This run uses the IHP SG13G2 PDK with a modified .lib file. The gates' delay, capacitance and power values were changed, so the results differ from those of the original IHP SG13G2. The other PDK files (.lef, .gds, wire RC) are unchanged.

File: src/rtl/tnoc_pkg.sv
// -----------------------------------------------------------------------------
// tnoc_pkg
// Shared definitions for the router output-port allocator:
//   PORTS                 number of router ports (4 mesh directions + local)
//   tnoc_port_type        port identifiers, also used as the round-robin pointer
//   tnoc_config           router configuration (virtual channel count, data width)
//   tnoc_arbiter_state_e  per-VC packet arbiter state
//   tnoc_rr_pick          one-hot round-robin pick, search starts after the pointer
//   tnoc_onehot_to_port   encodes a one-hot port vector into a port identifier
// -----------------------------------------------------------------------------
package tnoc_pkg;

    localparam int PORTS = 5;

    typedef enum logic [2:0] {
        TNOC_PORT_X_PLUS  = 3'd0,
        TNOC_PORT_X_MINUS = 3'd1,
        TNOC_PORT_Y_PLUS  = 3'd2,
        TNOC_PORT_Y_MINUS = 3'd3,
        TNOC_PORT_LOCAL   = 3'd4
    } tnoc_port_type;

    typedef struct packed {
        int virtual_channels;
        int data_width;
    } tnoc_config;

    localparam tnoc_config TNOC_DEFAULT_CONFIG = '{
        virtual_channels: 2,
        data_width:       32
    };

    typedef enum logic {
        ARB_IDLE   = 1'b0,
        ARB_LOCKED = 1'b1
    } tnoc_arbiter_state_e;

    // Scans ports pointer+1, pointer+2, ... wrapping 4 -> 0, and returns the
    // first requester as a one-hot vector (all zero when nobody requests).
    // An out-of-range pointer restarts the scan at port 0.
    function automatic logic [PORTS-1:0] tnoc_rr_pick(
        input logic [PORTS-1:0] request,
        input logic [2:0]       pointer
    );
        logic [PORTS-1:0] pick;
        logic [2:0]       index;
        pick  = '0;
        index = pointer;
        for (int i = 0; i < PORTS; i++) begin
            index = (index >= 3'd4) ? 3'd0 : index + 3'd1;
            if (pick == '0 && request[index]) begin
                pick[index] = 1'b1;
            end
        end
        return pick;
    endfunction

    function automatic tnoc_port_type tnoc_onehot_to_port(input logic [PORTS-1:0] onehot);
        logic [2:0] index;
        index = '0;
        for (int i = 0; i < PORTS; i++) begin
            if (onehot[i]) begin
                index = index | 3'(i);
            end
        end
        return tnoc_port_type'(index);
    endfunction

endpackage

File: src/rtl/tnoc_packet_arbiter.sv
// -----------------------------------------------------------------------------
// tnoc_packet_arbiter
// Packet-granular round-robin arbiter for one virtual channel of one output.
// Once a port is granted it keeps the VC until it signals the tail flit with
// i_free; only then are requests considered again (same cycle, no bubble).
// The pointer always equals the current owner, so a freeing owner that
// re-requests is searched last and wins only when it is the sole requester.
// Ports:
//   clk        clock
//   rst_n      asynchronous active-low reset
//   i_request  [p]: port p requests this VC (already masked for absent ports)
//   i_free     [p]: port p transferred its tail flit; releases if p is owner
//   o_grant    [p]: port p owns this VC (registered, one-hot or zero)
// -----------------------------------------------------------------------------
module tnoc_packet_arbiter
    import tnoc_pkg::*;
(
    input  logic             clk,
    input  logic             rst_n,
    input  logic [PORTS-1:0] i_request,
    input  logic [PORTS-1:0] i_free,
    output logic [PORTS-1:0] o_grant
);

    tnoc_arbiter_state_e r_state;
    tnoc_arbiter_state_e w_next_state;
    logic [PORTS-1:0]    r_grant;
    logic [PORTS-1:0]    w_next_grant;
    tnoc_port_type       r_ptr;
    tnoc_port_type       w_next_ptr;
    logic [PORTS-1:0]    w_pick;
    logic                w_release;

    // Only the owner's i_free counts; frees from other ports or on an idle VC
    // are ignored.
    assign w_release = (r_state == ARB_LOCKED) && ((i_free & r_grant) != '0);
    assign w_pick    = tnoc_rr_pick(i_request, r_ptr);

    always_comb begin
        // NOTE: every signal assigned here gets a default first so no path
        // leaves it unassigned, which would otherwise infer a latch.
        w_next_state = r_state;
        w_next_grant = r_grant;
        w_next_ptr   = r_ptr;
        if (r_state == ARB_IDLE || w_release) begin
            if (w_pick != '0) begin
                w_next_state = ARB_LOCKED;
                w_next_grant = w_pick;
                w_next_ptr   = tnoc_onehot_to_port(w_pick);
            end else begin
                w_next_state = ARB_IDLE;
                w_next_grant = '0;
            end
        end
    end

    // NOTE: state registers use non-blocking assignments so every flop samples
    // the pre-edge values; the async reset drops ownership immediately and
    // parks the pointer on port 4 so port 0 is searched first.
    always_ff @(posedge clk or negedge rst_n) begin
        if (!rst_n) begin
            r_state <= ARB_IDLE;
            r_grant <= '0;
            r_ptr   <= TNOC_PORT_LOCAL;
        end else begin
            r_state <= w_next_state;
            r_grant <= w_next_grant;
            r_ptr   <= w_next_ptr;
        end
    end

    assign o_grant = r_grant;

endmodule

File: src/rtl/tnoc_output_port_allocator.sv
// -----------------------------------------------------------------------------
// tnoc_output_port_allocator
// Allocates one router output port among the input blocks, per virtual
// channel, holding each grant for a whole packet, and picks each cycle which
// owning VC drives the output flit mux (lowest eligible VC first).
// Ports (vectors indexed [v*PORTS+p] for VC v, input port p):
//   clk            clock
//   rst_n          asynchronous active-low reset
//   i_request      port p requests this output on VC v
//   i_free         port p's tail flit on VC v transferred; release
//   i_flit_valid   port p has a flit valid on VC v
//   i_vc_ready     downstream VC v can accept a flit this cycle
//   o_grant        port p owns VC v (registered, one-hot per VC)
//   o_vc_select    one-hot VC forwarded this cycle, 0 if none eligible
//   o_port_select  one-hot owner of the selected VC, 0 if none eligible
// -----------------------------------------------------------------------------
module tnoc_output_port_allocator
    import tnoc_pkg::*;
#(
    parameter tnoc_config       CONFIG          = TNOC_DEFAULT_CONFIG,
    parameter logic [PORTS-1:0] AVAILABLE_PORTS = 5'b11111,
    localparam int              CHANNELS        = CONFIG.virtual_channels
)(
    input  logic                      clk,
    input  logic                      rst_n,
    input  logic [CHANNELS*PORTS-1:0] i_request,
    input  logic [CHANNELS*PORTS-1:0] i_free,
    input  logic [CHANNELS*PORTS-1:0] i_flit_valid,
    input  logic [CHANNELS-1:0]       i_vc_ready,
    output logic [CHANNELS*PORTS-1:0] o_grant,
    output logic [CHANNELS-1:0]       o_vc_select,
    output logic [PORTS-1:0]          o_port_select
);

    logic [CHANNELS*PORTS-1:0] w_request;
    logic [CHANNELS*PORTS-1:0] w_grant;
    logic [CHANNELS-1:0]       w_eligible;
    logic [CHANNELS-1:0]       w_vc_select;
    logic [PORTS-1:0]          w_port_select;

    // Absent ports can never win, so they can never own a VC either.
    assign w_request = i_request & {CHANNELS{AVAILABLE_PORTS}};

    for (genvar v = 0; v < CHANNELS; v++) begin : g_vc
        tnoc_packet_arbiter u_arbiter (
            .clk       (clk),
            .rst_n     (rst_n),
            .i_request (w_request[v*PORTS+:PORTS]),
            .i_free    (i_free[v*PORTS+:PORTS]),
            .o_grant   (w_grant[v*PORTS+:PORTS])
        );

        // A non-zero grant means LOCKED; the owner's flit must be valid and
        // the downstream VC must have room.
        assign w_eligible[v] = ((w_grant[v*PORTS+:PORTS] & i_flit_valid[v*PORTS+:PORTS]) != '0)
                               && i_vc_ready[v];
    end

    always_comb begin
        w_vc_select   = '0;
        w_port_select = '0;
        for (int v = 0; v < CHANNELS; v++) begin
            if (w_vc_select == '0 && w_eligible[v]) begin
                w_vc_select[v] = 1'b1;
                w_port_select  = w_grant[v*PORTS+:PORTS];
            end
        end
    end

    assign o_grant       = w_grant;
    assign o_vc_select   = w_vc_select;
    assign o_port_select = w_port_select;

endmodule
File: config.mk
export PLATFORM = ihp-sg13g2
export DESIGN_NAME = tnoc_output_port_allocator
export DESIGN_NICKNAME = d
export VERILOG_FILES = /design/src/rtl/tnoc_pkg.sv /design/src/rtl/tnoc_packet_arbiter.sv /design/src/rtl/tnoc_output_port_allocator.sv
export SDC_FILE = /design/constraint.sdc
export NUM_CORES = 1
export LEC_CHECK = 0
export ABC_AREA = 1
export BUFFER_PORTS_ARGS = -buffer_cell sg13g2_buf_1
export CELL_PAD_IN_SITES_DETAIL_PLACEMENT = 1
export CELL_PAD_IN_SITES_GLOBAL_PLACEMENT = 1
export CORE_ASPECT_RATIO = 1.25
export CORE_MARGIN = 18
export CORE_UTILIZATION = 30
export DETAILED_ROUTE_END_ITERATION = 10
export GPL_TIMING_DRIVEN = 0
export HOLD_SLACK_MARGIN = 0.03
export LIB_FILES = /design/modified/sg13g2_stdcell_typ_1p20V_25C.lib
export PLACE_DENSITY = 0.67
export SLEW_MARGIN = 20
export SYNTH_ARGS = -nofsm -noshare
export SYNTH_HDL_FRONTEND = slang
export SYNTH_SLANG_ARGS = --single-unit
export TNS_END_PERCENT = 5
File: constraint.sdc
create_clock -name clk -period 10.25 [get_ports clk]
set_input_delay 0.5125 -clock clk [delete_from_list [all_inputs] [get_ports clk]]
set_output_delay 0.5125 -clock clk [all_outputs]
set_load 0.02 [all_outputs]
File: ihp-sg13g2_excerpts/config.mk
# From ihp-sg13g2/config.mk (excerpt)
# A value set with ?= is a default, which the design's own settings replace.
export DONT_USE_CELLS += \
sg13g2_lgcp_1 \
sg13g2_sighold \
sg13g2_slgcp_1 \
sg13g2_dfrbp_2
export MIN_ROUTING_LAYER    ?= Metal2
export MAX_ROUTING_LAYER    ?= Metal5
File: ihp-sg13g2_excerpts/tech.lef
# From ihp-sg13g2/lef/sg13g2_tech.lef (excerpt)
LAYER Metal2
  TYPE ROUTING ;
  DIRECTION VERTICAL ;
  PITCH 0.48 ;
  WIDTH 0.20 ;
END Metal2
LAYER Metal3
  TYPE ROUTING ;
  DIRECTION HORIZONTAL ;
  PITCH 0.42 ;
  WIDTH 0.20 ;
END Metal3
LAYER Metal4
  TYPE ROUTING ;
  DIRECTION VERTICAL ;
  PITCH 0.48 ;
  WIDTH 0.20 ;
END Metal4
LAYER Metal5
  TYPE ROUTING ;
  DIRECTION HORIZONTAL ;
  PITCH 0.42 ;
  WIDTH 0.20 ;
END Metal5
# From ihp-sg13g2/lef/sg13g2_stdcell.lef (excerpt)
SITE CoreSite
  CLASS CORE ;
  SIZE 0.48 BY 3.78 ;
END CoreSite
File: ihp-sg13g2_excerpts/setRC.tcl
# From ihp-sg13g2/setRC.tcl (excerpt)
# kohm/um and pF/um, for estimates until the routed wires are extracted.
set_layer_rc -layer Metal2 -resistance 2.53519E-03 -capacitance 1.69121E-04
set_layer_rc -layer Metal3 -resistance 1.54329E-03 -capacitance 1.82832E-04
set_layer_rc -layer Metal4 -resistance 6.31424E-04 -capacitance 1.66454E-04
set_layer_rc -layer Metal5 -resistance 6.84051E-04 -capacitance 8.57431E-05
set_wire_rc -signal -resistance 2.07259E-03 -capacitance 1.73072E-04
set_wire_rc -clock -resistance 2.48603E-03 -capacitance 1.44812E-04
File: ihp-sg13g2_excerpts/modified/cells.lib
/* Modified .lib (not the original IHP SG13G2 values) */
/* Excerpt of the modified library that the flow read. Cells: for some kinds of gate, the type with
   the most instances after synthesis (run 1). Some cells of the worst setup path after layout (run
   1) are included. Delay tables are given for some arcs of that path, cut to the rows and columns
   near its slews and loads. The other tables are samples, cut to their first index points. Other
   cells, attributes and tables are omitted. */
/* /design/modified/sg13g2_stdcell_typ_1p20V_25C.lib (modified) */
library (sg13g2_stdcell_typ_1p20V_25C) {
  delay_model : table_lookup;
  capacitive_load_unit (1,pf);
  leakage_power_unit : "1pW";
  time_unit : "1ns";
  voltage_unit : "1V";
  input_threshold_pct_fall : 50;
  input_threshold_pct_rise : 50;
  nom_voltage : 1.2;
  output_threshold_pct_fall : 50;
  output_threshold_pct_rise : 50;
  slew_lower_threshold_pct_fall : 20;
  slew_lower_threshold_pct_rise : 20;
  slew_upper_threshold_pct_fall : 80;
  slew_upper_threshold_pct_rise : 80;
  power_lut_template (POWER_7x7ds1) {
    variable_1 : input_transition_time;
    variable_2 : total_output_net_capacitance;
  }
  lu_table_template (TIMING_DELAY_7x7ds1) {
    variable_1 : input_net_transition;
    variable_2 : total_output_net_capacitance;
  }
  power_lut_template (passive_POWER_7x1ds1) {
    variable_1 : input_transition_time;
  }
  cell (sg13g2_a21oi_1) {
    area : 9.072;
    cell_leakage_power : 82.4234;
    pin (Y) {
      direction : "output";
      function : "!((A1*A2)+B1)";
      max_capacitance : 0.3;
      timing () {
        related_pin : "A1";
        timing_sense : negative_unate;
        timing_type : combinational;
        cell_rise (TIMING_DELAY_7x7ds1) {
          index_1 ("0.0186, 0.0966, 0.174");
          index_2 ("0.001, 0.0234");
          values ( \
            "0.0633288, 0.241249", \
            "0.0980745, 0.285069", \
            "0.117094, 0.32191" \
          );
        }
      }
    }
    pin (A1) {
      direction : "input";
      capacitance : 0.00415921;
      rise_capacitance : 0.00412057;
      fall_capacitance : 0.00419785;
    }
    pin (A2) {
      direction : "input";
      capacitance : 0.0042083;
      rise_capacitance : 0.00427223;
      fall_capacitance : 0.00414436;
    }
    pin (B1) {
      direction : "input";
      capacitance : 0.00397204;
      rise_capacitance : 0.00406934;
      fall_capacitance : 0.00387475;
    }
  }
  cell (sg13g2_and2_1) {
    area : 9.072;
    cell_leakage_power : 97.7031;
    pin (X) {
      direction : "output";
      function : "(A*B)";
      max_capacitance : 0.3;
      timing () {
        related_pin : "A";
        timing_sense : positive_unate;
        timing_type : combinational;
        cell_rise (TIMING_DELAY_7x7ds1) {
          index_1 ("0.0186, 0.0966");
          index_2 ("0.001, 0.0234, 0.039");
          values ( \
            "0.100109, 0.203974, 0.269965", \
            "0.148716, 0.25405, 0.319927" \
          );
        }
      }
    }
    pin (A) {
      direction : "input";
      capacitance : 0.00312735;
      rise_capacitance : 0.00312958;
      fall_capacitance : 0.00312511;
    }
    pin (B) {
      direction : "input";
      capacitance : 0.00311943;
      rise_capacitance : 0.00318508;
      fall_capacitance : 0.00305377;
    }
  }
  cell (sg13g2_buf_1) {
    area : 7.2576;
    pin (X) {
      direction : "output";
      function : "A";
      max_capacitance : 0.3;
      timing () {
        related_pin : "A";
        timing_sense : positive_unate;
        timing_type : combinational;
        cell_rise (TIMING_DELAY_7x7ds1) {
          index_1 ("0.0186, 0.0966");
          index_2 ("0.039, 0.0648, 0.108");
          values ( \
            "0.18908, 0.274675, 0.417653", \
            "0.229521, 0.314981, 0.458179" \
          );
        }
      }
    }
    pin (A) {
      direction : "input";
      capacitance : 0.00242183;
      rise_capacitance : 0.00245322;
      fall_capacitance : 0.00239043;
    }
  }
  cell (sg13g2_buf_8) {
    area : 23.5872;
    cell_leakage_power : 658.056;
    pin (X) {
      direction : "output";
      function : "A";
      max_capacitance : 2.4;
    }
    pin (A) {
      direction : "input";
      capacitance : 0.00916538;
      rise_capacitance : 0.00931847;
      fall_capacitance : 0.00901231;
    }
  }
  cell (sg13g2_dfrbpq_1) {
    area : 48.9888;
    cell_leakage_power : 515.621;
    pin (Q) {
      direction : "output";
      function : "IQ";
      max_capacitance : 0.3;
      timing () {
        related_pin : "CLK";
        timing_sense : non_unate;
        timing_type : rising_edge;
        cell_rise (TIMING_DELAY_7x7ds1) {
          index_1 ("0.0186, 0.0966");
          index_2 ("0.0234, 0.039, 0.0648");
          values ( \
            "0.403232, 0.482067, 0.61287", \
            "0.472658, 0.551704, 0.681856" \
          );
        }
      }
    }
    pin (CLK) {
      direction : "input";
      capacitance : 0.00360058;
      rise_capacitance : 0.00386016;
      fall_capacitance : 0.00329775;
      internal_power () {
        rise_power (passive_POWER_7x1ds1) {
          index_1 ("0.0186, 0.0966");
          values ( \
            "0.0138085, 0.0133256" \
          );
        }
      }
    }
    pin (D) {
      direction : "input";
      capacitance : 0.00184551;
      rise_capacitance : 0.00183239;
      fall_capacitance : 0.00185864;
    }
    pin (RESET_B) {
      direction : "input";
      capacitance : 0.00661266;
      rise_capacitance : 0.00662557;
      fall_capacitance : 0.00660189;
    }
    ff (IQ,IQN) {
      clear : "RESET_B'";
      clocked_on : "CLK";
      next_state : "D";
    }
  }
  cell (sg13g2_inv_1) {
    area : 5.4432;
    cell_leakage_power : 57.3329;
    pin (Y) {
      direction : "output";
      function : "!(A)";
      max_capacitance : 0.3;
      timing () {
        related_pin : "A";
        timing_sense : negative_unate;
        timing_type : combinational;
        cell_rise (TIMING_DELAY_7x7ds1) {
          index_1 ("0.0186, 0.0966");
          index_2 ("0.001, 0.0234");
          values ( \
            "0.0361939, 0.149419", \
            "0.0701068, 0.224187" \
          );
        }
      }
    }
    pin (A) {
      direction : "input";
      capacitance : 0.00278143;
      rise_capacitance : 0.00283162;
      fall_capacitance : 0.00273124;
    }
  }
  cell (sg13g2_mux2_1) {
    area : 18.144;
    cell_leakage_power : 214.315;
    pin (X) {
      direction : "output";
      function : "(!S*A0)+(S*A1)";
      max_capacitance : 0.3;
      timing () {
        related_pin : "A0";
        timing_sense : positive_unate;
        timing_type : combinational;
        cell_rise (TIMING_DELAY_7x7ds1) {
          index_1 ("0.0186, 0.0966");
          index_2 ("0.001, 0.0234");
          values ( \
            "0.0762072, 0.144328", \
            "0.110464, 0.178905" \
          );
        }
      }
    }
    pin (A0) {
      direction : "input";
      capacitance : 0.00255811;
      rise_capacitance : 0.00259717;
      fall_capacitance : 0.00251903;
    }
    pin (A1) {
      direction : "input";
      capacitance : 0.00265384;
      rise_capacitance : 0.00269275;
      fall_capacitance : 0.00261493;
    }
    pin (S) {
      direction : "input";
      capacitance : 0.00464629;
      rise_capacitance : 0.00468886;
      fall_capacitance : 0.00460371;
    }
  }
  cell (sg13g2_nand2_1) {
    area : 7.2576;
    cell_leakage_power : 57.6844;
    pin (Y) {
      direction : "output";
      function : "!(A*B)";
      max_capacitance : 0.3;
      internal_power () {
        related_pin : "B";
        rise_power (POWER_7x7ds1) {
          index_1 ("0.0186, 0.0966");
          index_2 ("0.001, 0.0234");
          values ( \
            "0.00164961, 0.00177438", \
            "0.0015206, 0.00165926" \
          );
        }
      }
    }
    pin (A) {
      direction : "input";
      capacitance : 0.00271277;
      rise_capacitance : 0.00275198;
      fall_capacitance : 0.00267357;
    }
    pin (B) {
      direction : "input";
      capacitance : 0.00279943;
      rise_capacitance : 0.00291027;
      fall_capacitance : 0.00268859;
    }
  }
  cell (sg13g2_nand2_2) {
    area : 10.8864;
    pin (Y) {
      direction : "output";
      function : "!(A*B)";
      max_capacitance : 0.6;
      timing () {
        related_pin : "A";
        timing_sense : negative_unate;
        timing_type : combinational;
        cell_fall (TIMING_DELAY_7x7ds1) {
          index_1 ("0.0186, 0.0966, 0.174");
          index_2 ("0.001, 0.0468");
          values ( \
            "0.0349763, 0.161894", \
            "0.0613169, 0.214055", \
            "0.0761788, 0.259362" \
          );
        }
      }
    }
    pin (A) {
      direction : "input";
      capacitance : 0.00525612;
      rise_capacitance : 0.00534317;
      fall_capacitance : 0.00516909;
    }
    pin (B) {
      direction : "input";
      capacitance : 0.00537034;
      rise_capacitance : 0.00559517;
      fall_capacitance : 0.00514551;
    }
  }
  cell (sg13g2_nand3_1) {
    area : 9.072;
    pin (Y) {
      direction : "output";
      function : "!(A*B*C)";
      max_capacitance : 0.3;
      timing () {
        related_pin : "B";
        timing_sense : negative_unate;
        timing_type : combinational;
        cell_fall (TIMING_DELAY_7x7ds1) {
          index_1 ("0.0966, 0.174, 0.3294, 0.6408");
          index_2 ("0.001, 0.0234, 0.039, 0.0648");
          values ( \
            "0.0999191, 0.281062, 0.398834, 0.592806", \
            "0.12151, 0.32081, 0.440638, 0.635295", \
            "0.150623, 0.388744, 0.517876, 0.718054", \
            "0.190963, 0.498568, 0.648402, 0.86934" \
          );
        }
      }
    }
    pin (A) {
      direction : "input";
      capacitance : 0.00270698;
      rise_capacitance : 0.0027408;
      fall_capacitance : 0.00267317;
    }
    pin (B) {
      direction : "input";
      capacitance : 0.00282892;
      rise_capacitance : 0.00292802;
      fall_capacitance : 0.00272983;
    }
    pin (C) {
      direction : "input";
      capacitance : 0.00280042;
      rise_capacitance : 0.00291423;
      fall_capacitance : 0.0026866;
    }
  }
  cell (sg13g2_nor2_2) {
    area : 10.8864;
    cell_leakage_power : 137.665;
    pin (Y) {
      direction : "output";
      function : "!(A+B)";
      max_capacitance : 0.3;
      timing () {
        related_pin : "A";
        timing_sense : negative_unate;
        timing_type : combinational;
        cell_fall (TIMING_DELAY_7x7ds1) {
          index_1 ("0.0966, 0.174, 0.3294, 0.6408");
          index_2 ("0.001, 0.0234, 0.039");
          values ( \
            "0.087024, 0.163699, 0.202368", \
            "0.112298, 0.213223, 0.261808", \
            "0.146218, 0.285758, 0.35019", \
            "0.191815, 0.388948, 0.479988" \
          );
        }
      }
    }
    pin (A) {
      direction : "input";
      capacitance : 0.00702202;
      rise_capacitance : 0.0069667;
      fall_capacitance : 0.00707734;
    }
    pin (B) {
      direction : "input";
      capacitance : 0.00678123;
      rise_capacitance : 0.00695886;
      fall_capacitance : 0.00660359;
    }
  }
  cell (sg13g2_o21ai_1) {
    area : 9.072;
    cell_leakage_power : 138.038;
    pin (Y) {
      direction : "output";
      function : "!((A1+A2)*B1)";
      max_capacitance : 0.3;
      timing () {
        related_pin : "A2";
        timing_sense : negative_unate;
        timing_type : combinational;
        cell_rise (TIMING_DELAY_7x7ds1) {
          index_1 ("0.0186, 0.0966, 0.174, 0.3294, 0.6408");
          index_2 ("0.001, 0.0234");
          values ( \
            "0.0590686, 0.218528", \
            "0.0887764, 0.254512", \
            "0.109627, 0.289663", \
            "0.139709, 0.355007", \
            "0.184107, 0.459335" \
          );
        }
      }
      internal_power () {
        related_pin : "B1";
        rise_power (POWER_7x7ds1) {
          index_1 ("0.0186, 0.0966");
          index_2 ("0.001, 0.0234");
          values ( \
            "0.00150174, 0.00195714", \
            "0.00136574, 0.00174785" \
          );
        }
      }
    }
    pin (A1) {
      direction : "input";
      capacitance : 0.00431558;
      rise_capacitance : 0.00443415;
      fall_capacitance : 0.00419702;
    }
    pin (A2) {
      direction : "input";
      capacitance : 0.00427597;
      rise_capacitance : 0.00451525;
      fall_capacitance : 0.00403668;
    }
    pin (B1) {
      direction : "input";
      capacitance : 0.00410833;
      rise_capacitance : 0.00422351;
      fall_capacitance : 0.00399314;
    }
  }
  cell (sg13g2_or2_2) {
    area : 10.8864;
    cell_leakage_power : 110.959;
    pin (X) {
      direction : "output";
      function : "(A+B)";
      max_capacitance : 0.6;
      timing () {
        related_pin : "A";
        timing_sense : positive_unate;
        timing_type : combinational;
        cell_rise (TIMING_DELAY_7x7ds1) {
          index_1 ("0.0186, 0.0966");
          index_2 ("0.001, 0.0468");
          values ( \
            "0.070572, 0.146478", \
            "0.114609, 0.19133" \
          );
        }
      }
    }
    pin (A) {
      direction : "input";
      capacitance : 0.00252977;
      rise_capacitance : 0.0025177;
      fall_capacitance : 0.00254185;
    }
    pin (B) {
      direction : "input";
      capacitance : 0.00235214;
      rise_capacitance : 0.00240611;
      fall_capacitance : 0.00229816;
    }
  }
}
The following results are with the modified .lib, not the original.
# The excerpt's cells in the synthesized netlist (run 1)
[synth_cell_usage] cell_type="nand2_1" count=108 total_area_um2=783.8
[synth_cell_usage] cell_type="inv_1" count=66 total_area_um2=359.3
[synth_cell_usage] cell_type="o21ai_1" count=49 total_area_um2=444.5
[synth_cell_usage] cell_type="nand3_1" count=38 total_area_um2=344.7
[synth_cell_usage] cell_type="nand2_2" count=20 total_area_um2=217.7
[synth_cell_usage] cell_type="dfrbpq_1" count=18 total_area_um2=881.8
[synth_cell_usage] cell_type="nor2_2" count=14 total_area_um2=152.4
[synth_cell_usage] cell_type="a21oi_1" count=4 total_area_um2=36.3
[synth_cell_usage] cell_type="buf_8" count=3 total_area_um2=70.8
[synth_cell_usage] cell_type="mux2_1" count=1 total_area_um2=18.1
[synth_cell_usage] cell_type="or2_2" count=1 total_area_um2=10.9
[synth_cell_usage] cell_type="and2_1" count=1 total_area_um2=9.1
[synth_cell_usage] cell_type="buf_1" count=1 total_area_um2=7.3
[synth_cell_usage] cell_type="types not in the excerpt (11)" count=72 total_area_um2=783.8
[synth_cell_usage] cell_type="total" count=396 total_area_um2=4120.5

# Slew, load and delay along the final worst setup path (run 1)
# Extracted parasitics: loads include the wires, and delays are computed at the effective capacitance, not at the whole load.
[layout_launch] kind="reg-to-reg" launch_clock_arrival_ns=0.2283
[layout_arcs] cell_type="dfrbpq_1" pins="CLK->Q" edge_in_out="rise->rise" input_wire_delay_ns=0.0000 input_transition_ns=0.0502 fanout=4 load_cap_pF=0.0425 arc_delay_ns=0.5275
[layout_arcs] cell_type="buf_16" pins="A->X" edge_in_out="rise->rise" input_wire_delay_ns=0.0005 input_transition_ns=0.3219 fanout=3 load_cap_pF=0.0124 arc_delay_ns=0.1836
[layout_arcs] cell_type="buf_1" pins="A->X" edge_in_out="rise->rise" input_wire_delay_ns=0.0001 input_transition_ns=0.0381 fanout=8 load_cap_pF=0.0491 arc_delay_ns=0.2321
[layout_arcs] cell_type="nand3_1" pins="B->Y" edge_in_out="rise->fall" input_wire_delay_ns=0.0004 input_transition_ns=0.2433 fanout=5 load_cap_pF=0.0375 arc_delay_ns=0.4629
[layout_arcs] cell_type="nor2_2" pins="B->Y" edge_in_out="fall->rise" input_wire_delay_ns=0.0006 input_transition_ns=0.4230 fanout=2 load_cap_pF=0.0109 arc_delay_ns=0.2575
[layout_arcs] cell_type="nor2_2" pins="A->Y" edge_in_out="rise->fall" input_wire_delay_ns=0.0001 input_transition_ns=0.2245 fanout=3 load_cap_pF=0.0127 arc_delay_ns=0.1824
[layout_arcs] cell_type="nand3_1" pins="C->Y" edge_in_out="fall->rise" input_wire_delay_ns=0.0001 input_transition_ns=0.1188 fanout=1 load_cap_pF=0.0063 arc_delay_ns=0.1089
[layout_arcs] cell_type="nand2_2" pins="A->Y" edge_in_out="rise->fall" input_wire_delay_ns=0.0000 input_transition_ns=0.0811 fanout=2 load_cap_pF=0.0104 arc_delay_ns=0.0863
[layout_arcs] cell_type="nor2_2" pins="B->Y" edge_in_out="fall->rise" input_wire_delay_ns=0.0001 input_transition_ns=0.0650 fanout=5 load_cap_pF=0.0217 arc_delay_ns=0.2024
[layout_arcs] cell_type="nand2_2" pins="B->Y" edge_in_out="rise->fall" input_wire_delay_ns=0.0002 input_transition_ns=0.2021 fanout=1 load_cap_pF=0.0048 arc_delay_ns=0.1075
[layout_arcs] cell_type="o21ai_1" pins="A2->Y" edge_in_out="fall->rise" input_wire_delay_ns=0.0000 input_transition_ns=0.0675 fanout=2 load_cap_pF=0.0128 arc_delay_ns=0.1634
[layout_arcs] cell_type="nor2_2" pins="A->Y" edge_in_out="rise->fall" input_wire_delay_ns=0.0002 input_transition_ns=0.1670 fanout=5 load_cap_pF=0.0200 arc_delay_ns=0.1936
[layout_arcs] cell_type="nand4_1" pins="B->Y" edge_in_out="fall->rise" input_wire_delay_ns=0.0003 input_transition_ns=0.1286 fanout=1 load_cap_pF=0.0079 arc_delay_ns=0.1171
[layout_arcs] cell_type="nand2_2" pins="A->Y" edge_in_out="rise->fall" input_wire_delay_ns=0.0001 input_transition_ns=0.0939 fanout=2 load_cap_pF=0.0128 arc_delay_ns=0.0994
[layout_arcs] cell_type="nor2_2" pins="A->Y" edge_in_out="fall->rise" input_wire_delay_ns=0.0002 input_transition_ns=0.0754 fanout=2 load_cap_pF=0.0074 arc_delay_ns=0.1369
[layout_arcs] cell_type="nand3_1" pins="B->Y" edge_in_out="rise->fall" input_wire_delay_ns=0.0000 input_transition_ns=0.0985 fanout=4 load_cap_pF=0.0177 arc_delay_ns=0.2358
[layout_arcs] cell_type="o21ai_1" pins="A2->Y" edge_in_out="fall->rise" input_wire_delay_ns=0.0002 input_transition_ns=0.2169 fanout=3 load_cap_pF=0.0153 arc_delay_ns=0.2387
[layout_arcs] cell_type="nor2_2" pins="A->Y" edge_in_out="rise->fall" input_wire_delay_ns=0.0001 input_transition_ns=0.2052 fanout=3 load_cap_pF=0.0113 arc_delay_ns=0.1691
[layout_arcs] cell_type="nand3_1" pins="A->Y" edge_in_out="fall->rise" input_wire_delay_ns=0.0001 input_transition_ns=0.1088 fanout=3 load_cap_pF=0.0130 arc_delay_ns=0.1229
[layout_arcs] cell_type="nand2_2" pins="A->Y" edge_in_out="rise->fall" input_wire_delay_ns=0.0001 input_transition_ns=0.1006 fanout=3 load_cap_pF=0.0118 arc_delay_ns=0.0986
[layout_arcs] cell_type="nand2_1" pins="A->Y" edge_in_out="fall->rise" input_wire_delay_ns=0.0001 input_transition_ns=0.0736 fanout=1 load_cap_pF=0.0031 arc_delay_ns=0.0567
[layout_arcs] cell_type="nand2_1" pins="A->Y" edge_in_out="rise->fall" input_wire_delay_ns=0.0000 input_transition_ns=0.0426 fanout=1 load_cap_pF=0.0041 arc_delay_ns=0.0644
[layout_path_end] arrival_ns=4.2797 t_required_ns=10.2671 slack_ns=5.9874

The following results are with the modified .lib, not the original.
==> out/metrics.yaml, run 1 <==
logic_synthesis:
  synth_top_area_share_pct: 21.4
  synth_flop_cell: "dfrbpq_1"
  syn-num-nets: 430
  synth_most_common_cell: "nand2_1"
  ys_warn_count: 1
  synth.ff_latch_count: 18
  syn_area_sq_um: 4120
  netlist-cell-type-count: 24
  syn_area_per_cell_sq_um: 10.4
  synth-seq-area-share_pct: 21.4
  yosysTopAreaCell: "dfrbpq_1"
  synth_area_leaders: "dfrbpq_1 (21%), nand2_1 (19%), o21ai_1 (11%)"
  synth_cells: 396
  synth_common_cells: "nand2_1 (108), inv_1 (66), o21ai_1 (49)"
critical_path:
  reg2reg_slack_ns: 5.99
  path_max_fanout: 8
  crit-reg2reg-launch: "g_vc[0].u_arbiter.r_ptr[2]"
  cp.required_ns: 10.27
  path_class: "flip-flop to flip-flop"
  worst_setup_path_end_kind: "flip-flop"
  cp-startpoint: "g_vc[0].u_arbiter.r_ptr[2]"
  cp.arrival_ns: 4.28
  critPathLaunchType: "flip-flop"
cts:
  cts_made_buffers: 5
  root_buffer: "buf_4"
  htreeDepth: 2
  cts_max_path_buffers: 2
  cts_num_sinks: 18
  cts_resized: 0
  cts_hold_buf: 0
  cts_tree: "built"
  cts_setup_buffers: 0
  insertion_delay_ns: 0.23
  path_clk_slew_ns: 0.05
die:
  initial_core_util_pct: 30.8
  fp.dieW_um: 141
  taps: 0
  fp-row-count: 34
  dieArea_sq_um: 23500
  die_h_um: 167
  design.core.area_sq_um: 13400
  ios: 51
detailed_routing:
  via_per_inst: 5.60
  routedWlPerCell_um: 21.1
  dr.pass1.iters: 4
  drc: 0
  drt_wl_total_um: 9750
  drtAntennaViolNets: 0
  num_vias: 2595
  drt_iter0_markers: 169
global_routing:
  grt_max_degree: 9
  grt_overflow: 0
  grt_pass1_wl_um: 16400
  antenna_found_initial: 0
  grt_pass1_vias: 2668
  grt_usage_pct: 5.90
cells_and_area:
  diodes: 0
  nNetsFinal: 497
  area_growth_pct: 13.0
  drive_gt1_share_pct: 14.7
sta:
  final.period_utilization_pct: 41.6
  hold_violations: 0
  drv_fanout: 0
  tightest_slew_ns: 0.450
  skew_ns: 0.00267
  timing.hold.ws_ns: 0.612
  fin_ws_ns: 5.99
  max_freq_mhz: 235
  final.setup.tns_ns: 0
  drv_slew: 0
  rsz0062_at_grt: "no"
  finalSetupViolCount: 0
  slew_headroom_pct: 82.1
  fin_crit_ns: 4.26
placement:
  dp_hpwl_um: 8310
  io_buffers: 50
  gp_congestion: 0.454
  post-place-ws_ns: 6.01
hold_path:
  hp-start: "g_vc[1].u_arbiter.o_grant[1]"
  holdCritPathClass: "flip-flop to flip-flop"
status:
  outcome: "complete, no violations"
flow_run:
  max-cap-violations: 0
## stage by stage
step                utilization [%]  area, sq um  std cells
finish                         34.8         4660        463
global route                   34.8         4660        463
CTS                            34.8         4660        463
detailed placement             34.0         4560        456
global placement               33.5         4480        446
floorplan                         -         4120        396
## path summary, 6_finish.rpt
| check | cells past startpoint | to |
|---|---|---|
| worst max register to register | 21 | g_vc[0].u_arbiter.r_ptr[0] |
| worst min register to register | 2 | g_vc[1].u_arbiter.o_grant[1] |
| worst min-delay path | 2 | g_vc[1].u_arbiter.o_grant[1] |
| min in group asynchronous | 2 | g_vc[0].u_arbiter.o_grant[2] |
| worst max-delay path | 21 | g_vc[0].u_arbiter.r_ptr[0] |
| max in group asynchronous | 3 | g_vc[0].u_arbiter.r_ptr[2] |
## metal layers
metal / track usage, % / routed length [um]
Metal5: 0 / 0
Metal4: 0 / 309
Metal3: 7.43 / 3360
Metal2: 17.3 / 6080
## area by class of cell
| cell class | count | area, sq um |
|---|---|---|
| plain buffers | 7 | 183 |
| clock buffers | 7 | 102 |
| fillers | 1122 | 8730 |
| inverters | 85 | 519 |
| multi-input cells | 286 | 2540 |
| flip-flops and latches | 18 | 882 |
| repair buffers | 60 | 435 |
## cells in the final DEF, fill, tap and decap left out
cell / Yosys / routed
a221oi_1: 3 / 3
mux2_1: 1 / 1
o21ai_1: 49 / 49
buf_16: 2 / 2
and2_1: 1 / 1
inv_4: 6 / 6
nand4_1: 30 / 30
nor2_1: 8 / 8
dfrbpq_1: 18 / 18
buf_4: 1 / 8
inv_1: 66 / 66
nand2_1: 108 / 108
or2_2: 1 / 1
a21o_1: 1 / 1
or2_1: 1 / 1
nand3_1: 38 / 38
buf_8: 3 / 3
nand2b_1: 6 / 6
nand2_2: 20 / 20
nor2_2: 14 / 14
a21oi_1: 4 / 4
buf_1: 1 / 61
a21oi_2: 1 / 1
inv_2: 13 / 13
## worst max-delay path: stages, from the launching register on
cell	delay [ns]
dfrbpq_1	0.53
buf_16	0.18
buf_1	0.23
nand3_1	0.46
nor2_2	0.26
nor2_2	0.18
nand3_1	0.11
nand2_2	0.09
nor2_2	0.20
nand2_2	0.11
o21ai_1	0.16
nor2_2	0.19
nand4_1	0.12
nand2_2	0.10
nor2_2	0.14
nand3_1	0.24
o21ai_1	0.24
nor2_2	0.17
nand3_1	0.12
nand2_2	0.10
nand2_1	0.06
nand2_1	0.06
## state kept, by name (all words and copies together), names as in the netlist
signal	count
g_vc.u_arbiter.r_ptr	6
g_vc.u_arbiter.r_state	2
g_vc.u_arbiter.o_grant	10
## logic make-up after synthesis
kind of cell	share of synthesized area [%]
mux	0.440
simple gates	47.7
compound gates	13.4
buf+inv	17.0
flops	21.4
Power of run 1 is left out: the tool's default activity adds up to more than one toggle a clock period on the data nets, which glitch-free logic cannot reach.
==> inputs of run 2 (changes only) <==
PLACE_DENSITY = 0.7   (was 0.67)
clock period = 3.9 ns   (was 10.25 ns; I/O delays follow)
The following results are with the modified .lib, not the original.
==> out/metrics.yaml, run 2 (same netlist as run 1, synthesis figures left out) <==
placement:
  place_inst: 456
  dp_hpwl_um: 8410
  gp_congestion: 0.455
  io_buffers: 50
die:
  taps: 0
  fp.dieW_um: 141
  dieArea_sq_um: 23500
  design.core.area_sq_um: 13400
  ios: 51
  die_h_um: 167
  initial_core_util_pct: 30.8
  fp-row-count: 34
detailed_routing:
  drt_wl_total_um: 10900
  via_per_inst: 5.50
  dr.pass1.iters: 4
  drtAntennaViolNets: 0
  drc: 0
  num_vias: 2831
  routedWlPerCell_um: 21.2
  drt_iter0_markers: 171
sta:
  finalSetupViolCount: 0
  tightest_slew_ns: 0.327
  hold_violations: 0
  drv_fanout: 0
  fin_crit_ns: 3.69
  rsz0062_at_grt: "yes"
  final.period_utilization_pct: 94.6
  slew_headroom_pct: 87.0
  max_freq_mhz: 271
  skew_ns: 0.00591
  drv_slew: 0
critical_path:
  crit_end: "g_vc[1].u_arbiter.r_ptr[2]"
  reg2reg_to: "g_vc[1].u_arbiter.r_ptr[2]"
  path_class: "flip-flop to flip-flop"
  worst_setup_path_end_kind: "flip-flop"
  path_max_fanout: 7
  reg2reg_slack_ns: 0.21
  cp_num_buf_inv: 8
  max_stage_delay_ns: 0.43
  crit_slowest_cell: "dfrbpq_2"
  cp.arrival_ns: 3.69
  crit_path_frequent_cell: "nand3_1"
  cp_cell_sequence: "buf_8 > buf_16 > buf_1 > nand3_1 > nand3_1 > nand3_1 > inv_2 > nand3_1 > nand3_1 > inv_2 > buf_1 > nand4_1 > nand2_2 > nor2_2 > nand4_1 > nand3_1 > inv_2 > nand3_1 > o21ai_1 > inv_2 > nand3_1 > o21ai_1 > nand2_1 > nand2_1"
  cp-startpoint: "g_vc[1].u_arbiter.r_ptr[2]"
  cpLargestDelayFamily: "simple AND/OR/NAND/NOR gates"
  reg2reg_depth: 24
  cp.required_ns: 3.90
  crit-reg2reg-launch: "g_vc[1].u_arbiter.r_ptr[2]"
  worst-path-stages: 24
  critPathLaunchType: "flip-flop"
status:
  outcome: "complete, no violations"
cells_and_area:
  diodes: 0
  fin_cells: 515
  drive_gt1_share_pct: 23.7
  largest_reg_flops: 10
  final_common_cell: "buf_1"
  fillers: 1096
  layout_common_cells: "buf_1 (100), nand2_1 (88), inv_1 (55)"
  nNetsFinal: 549
  area_growth_pct: 29.4
global_routing:
  grt_pass1_wl_um: 16400
  grt_usage_pct: 5.80
  grt_pass1_vias: 2682
  antenna_found_initial: 0
  grt_max_degree: 9
  grt_overflow: 0
cts:
  path_clk_slew_ns: 0.05
  cts_hold_buf: 0
  insertion_delay_ns: 0.23
  htreeDepth: 2
  cts_made_buffers: 5
  cts_max_path_buffers: 2
  cts_tree: "built"
  cts_num_sinks: 18
  root_buffer: "buf_4"
hold_path:
  hp-start: "i_free[7]"
  holdCritPathClass: "primary input to flip-flop"
flow_run:
  max-cap-violations: 0
[run 2: cell types whose count changed in the layout (fill, tap and decap cells not counted), sizes merged]
cell	delta
buf	+52
[run 2: area by class of cell]
| cell class | count | area [sq um] | share of cell area [%] |
|---|---|---|---|
| Clock buffer | 7 | 102 | 1.91 |
| Sequential cell | 18 | 893 | 16.7 |
| Inverter | 85 | 568 | 10.6 |
| Buffer | 7 | 183 | 3.44 |
| Timing Repair Buffer | 112 | 962 | 18.0 |
| Multi-Input combinational cell | 286 | 2630 | 49.2 |
[run 2: worst min-delay path by stage]
| stage | to | slack [ns] | cells after the start |
|---|---|---|---|
| 3_5_place_dp | g_vc[1].u_arbiter.o_grant[4] | 0.58 | 2 |
| 2_1_floorplan | g_vc[0].u_arbiter.o_grant[0] | 0.37 | 0 |
| 6_report | g_vc[1].u_arbiter.o_grant[0] | 0.47 | 5 |
| 4_1_cts | g_vc[1].u_arbiter.o_grant[0] | 0.47 | 5 |
| 3_3_place_gp | g_vc[1].u_arbiter.o_grant[4] | 0.58 | 2 |
| 5_1_grt | g_vc[0].u_arbiter.r_ptr[1] | 0.51 | 6 |
[run 2: worst register-to-register path: cells and delay by family, from the launching register on]
kind | cells | stage delay (ns)
AOI/OAI and AO/OA | 2 | 0.33
DFF | 1 | 0.43
buffers and inverters | 8 | 0.88
and+or+nand+nor | 14 | 1.85
[run 2: layer usage]
metal	part of all wire [%]	wire [um]	GRT usage, %
Metal2	66	7150	17.3
Metal3	33	3630	7.06
Metal4	1.3	137	0
Metal5	0	0	0
[run 2: repair_timing]
item                       CTS  global route
gates resized for setup     11            56
cloned                       0             0
setup endpoints to repair   12            14
setup buffers                9            45
pin swaps                   12            56
[run 2: per-stage QoR]
stage	setup WS [ns]	cell area, sq um	utilization [%]	setup TNS (ns)	hold WS, ns
global placement	0.0441	4480	33.5	0	0.583
floorplan	0.619	4120	-	0	0.372
CTS	0.0302	4760	35.6	0	0.469
global route	-0.157	5330	39.8	-0.740	0.515
finish	0.212	5330	39.8	0	0.469
detailed placement	-0.387	4560	34.0	-2.37	0.584
Power of run 2 is left out for the same reason.
==> inputs of run 3 (changes only) <==
clock period = 3.12 ns   (was 3.9 ns; I/O delays follow)
The following results are with the modified .lib, not the original.
==> out/metrics.yaml, run 3 (same netlist as run 1, synthesis figures left out) <==
status:
  outcome: "complete, but fails checks"
  violations: "setup timing"
critical_path:
  worst_setup_path_end_kind: "flip-flop"
  path_class: "flip-flop to flip-flop"
  cp.arrival_ns: 3.88
  cp.required_ns: 3.13
  max_stage_delay_ns: 0.39
  crit_slowest_cell: "dfrbpq_2"
  critPathLaunchType: "flip-flop"
  path_max_fanout: 8
  crit_path_frequent_cell: "buf_1"
cells_and_area:
  area_growth_pct: 34.9
  nNetsFinal: 578
  layout_common_cells: "buf_1 (126), nand2_1 (77), inv_1 (51), nand2_2 (51), o21ai_1 (49)"
  largest_reg_flops: 10
  drive_gt1_share_pct: 25.5
  diodes: 0
  final_common_cell: "buf_1"
flow_run:
  max-cap-violations: 0
sta:
  skew_ns: 0.00597
  max_freq_mhz: 259
  rsz0062_at_grt: "yes"
  finalSetupViolCount: 18
  fin_ws_ns: -0.746
  final.setup.tns_ns: -8.55
  hold_violations: 0
  drv_slew: 0
  final.period_utilization_pct: 124
  slew_headroom_pct: 81.9
  tightest_slew_ns: 0.455
  fin_crit_ns: 3.87
  drv_fanout: 0
cts:
  path_clk_slew_ns: 0.05
  cts_tree: "built"
  cts_made_buffers: 5
  cts_max_path_buffers: 2
  htreeDepth: 2
  cts_num_sinks: 18
  cts_hold_buf: 0
  insertion_delay_ns: 0.23
  root_buffer: "buf_4"
detailed_routing:
  routedWlPerCell_um: 22.3
  drt_iter0_markers: 215
  metal3WireLength_um: 3840
  dr.pass1.iters: 4
  drt_wl_total_um: 12100
  via_per_inst: 5.58
  drtAntennaViolNets: 0
  metal2Wirelength_um: 7780
  drc: 0
  num_vias: 3042
  dr_wl_metal4_um: 525
placement:
  dp_hpwl_um: 8460
  gp_congestion: 0.456
  io_buffers: 50
global_routing:
  antenna_found_initial: 0
  grt_usage_pct: 6.69
  grt_overflow: 0
  grt_pass1_wl_um: 18600
  grt_pass1_vias: 2920
  grt_max_degree: 9
hold_path:
  holdCritPathClass: "primary input to asynchronous set/reset pin"
die:
  design.core.area_sq_um: 13400
  ios: 51
  fp-row-count: 34
  fp.dieW_um: 141
  die_h_um: 167
  initial_core_util_pct: 30.8
  taps: 0
  dieArea_sq_um: 23500
==> run 3: area by class of cell <==
type / instances / area, sq um
plain buffers: 6 / 138
inverters: 85 / 579
repair buffers: 142 / 1180
fillers: 1112 / 7830
clock buffers: 8 / 109
multi-input cells: 286 / 2660
flip-flops and latches: 18 / 891
==> run 3: path summary, 6_finish.rpt <==
| path | endpoint | cells past startpoint | slack [ns] | from |
|---|---|---|---|---|
| min in group clk | g_vc[1].u_arbiter.o_grant[0] | 5 | 0.41 | i_free[8] |
| setup reg to reg | g_vc[0].u_arbiter.r_ptr[0] | 29 | -0.75 | g_vc[0].u_arbiter.r_ptr[0] |
| hold reg to reg | g_vc[0].u_arbiter.r_ptr[1] | 2 | 0.56 | g_vc[0].u_arbiter.r_ptr[1] |
| hold / removal | g_vc[1].u_arbiter.o_grant[3] | 1 | 0.34 | rst_n |
| max in group asynchronous | g_vc[1].u_arbiter.r_ptr[1] | 3 | 1.94 | rst_n |
| setup / recovery | g_vc[0].u_arbiter.r_ptr[0] | 29 | -0.75 | g_vc[0].u_arbiter.r_ptr[0] |
==> run 3: per-stage QoR <==
step,instance area (sq um),worst slack [ns],instances,utilization (%),hold slack [ns]
2_1_floorplan,4130,-0.0376,396,-,0.333
3_3_place_gp,4490,-0.612,446,33.6,0.560
3_5_place_dp,4560,-1.04,455,34.0,0.567
4_1_cts,5310,-0.456,526,39.7,0.378
5_1_grt,5560,-1.04,545,41.5,0.361
6_report,5560,-0.746,545,41.5,0.342
==> run 3: layer usage <==
layer / up-vias / part of all wire (%) / track usage [%]
Metal2: 1377 / 64 / 20.7
Metal5: - / 0 / 0
Metal4: 0 / 4.3 / 0.117
Metal1: 1585 / - / -
Metal3: 80 / 32 / 7.47
==> run 3: repair_timing <==
action | CTS | global route
pin swaps | 42 | 48
gates resized for setup | 45 | 36
setup buffers | 63 | 20
endpoints found under the setup margin | 18 | 18
==> run 3: critical path: cells and delay by family, from the launching register on <==
family                 cells  cell delay [ns]
buffers and inverters     13             1.32
flip-flops                 1             0.39
AND/OR/NAND/NOR           16             1.96
Power of run 3 is left out for the same reason.
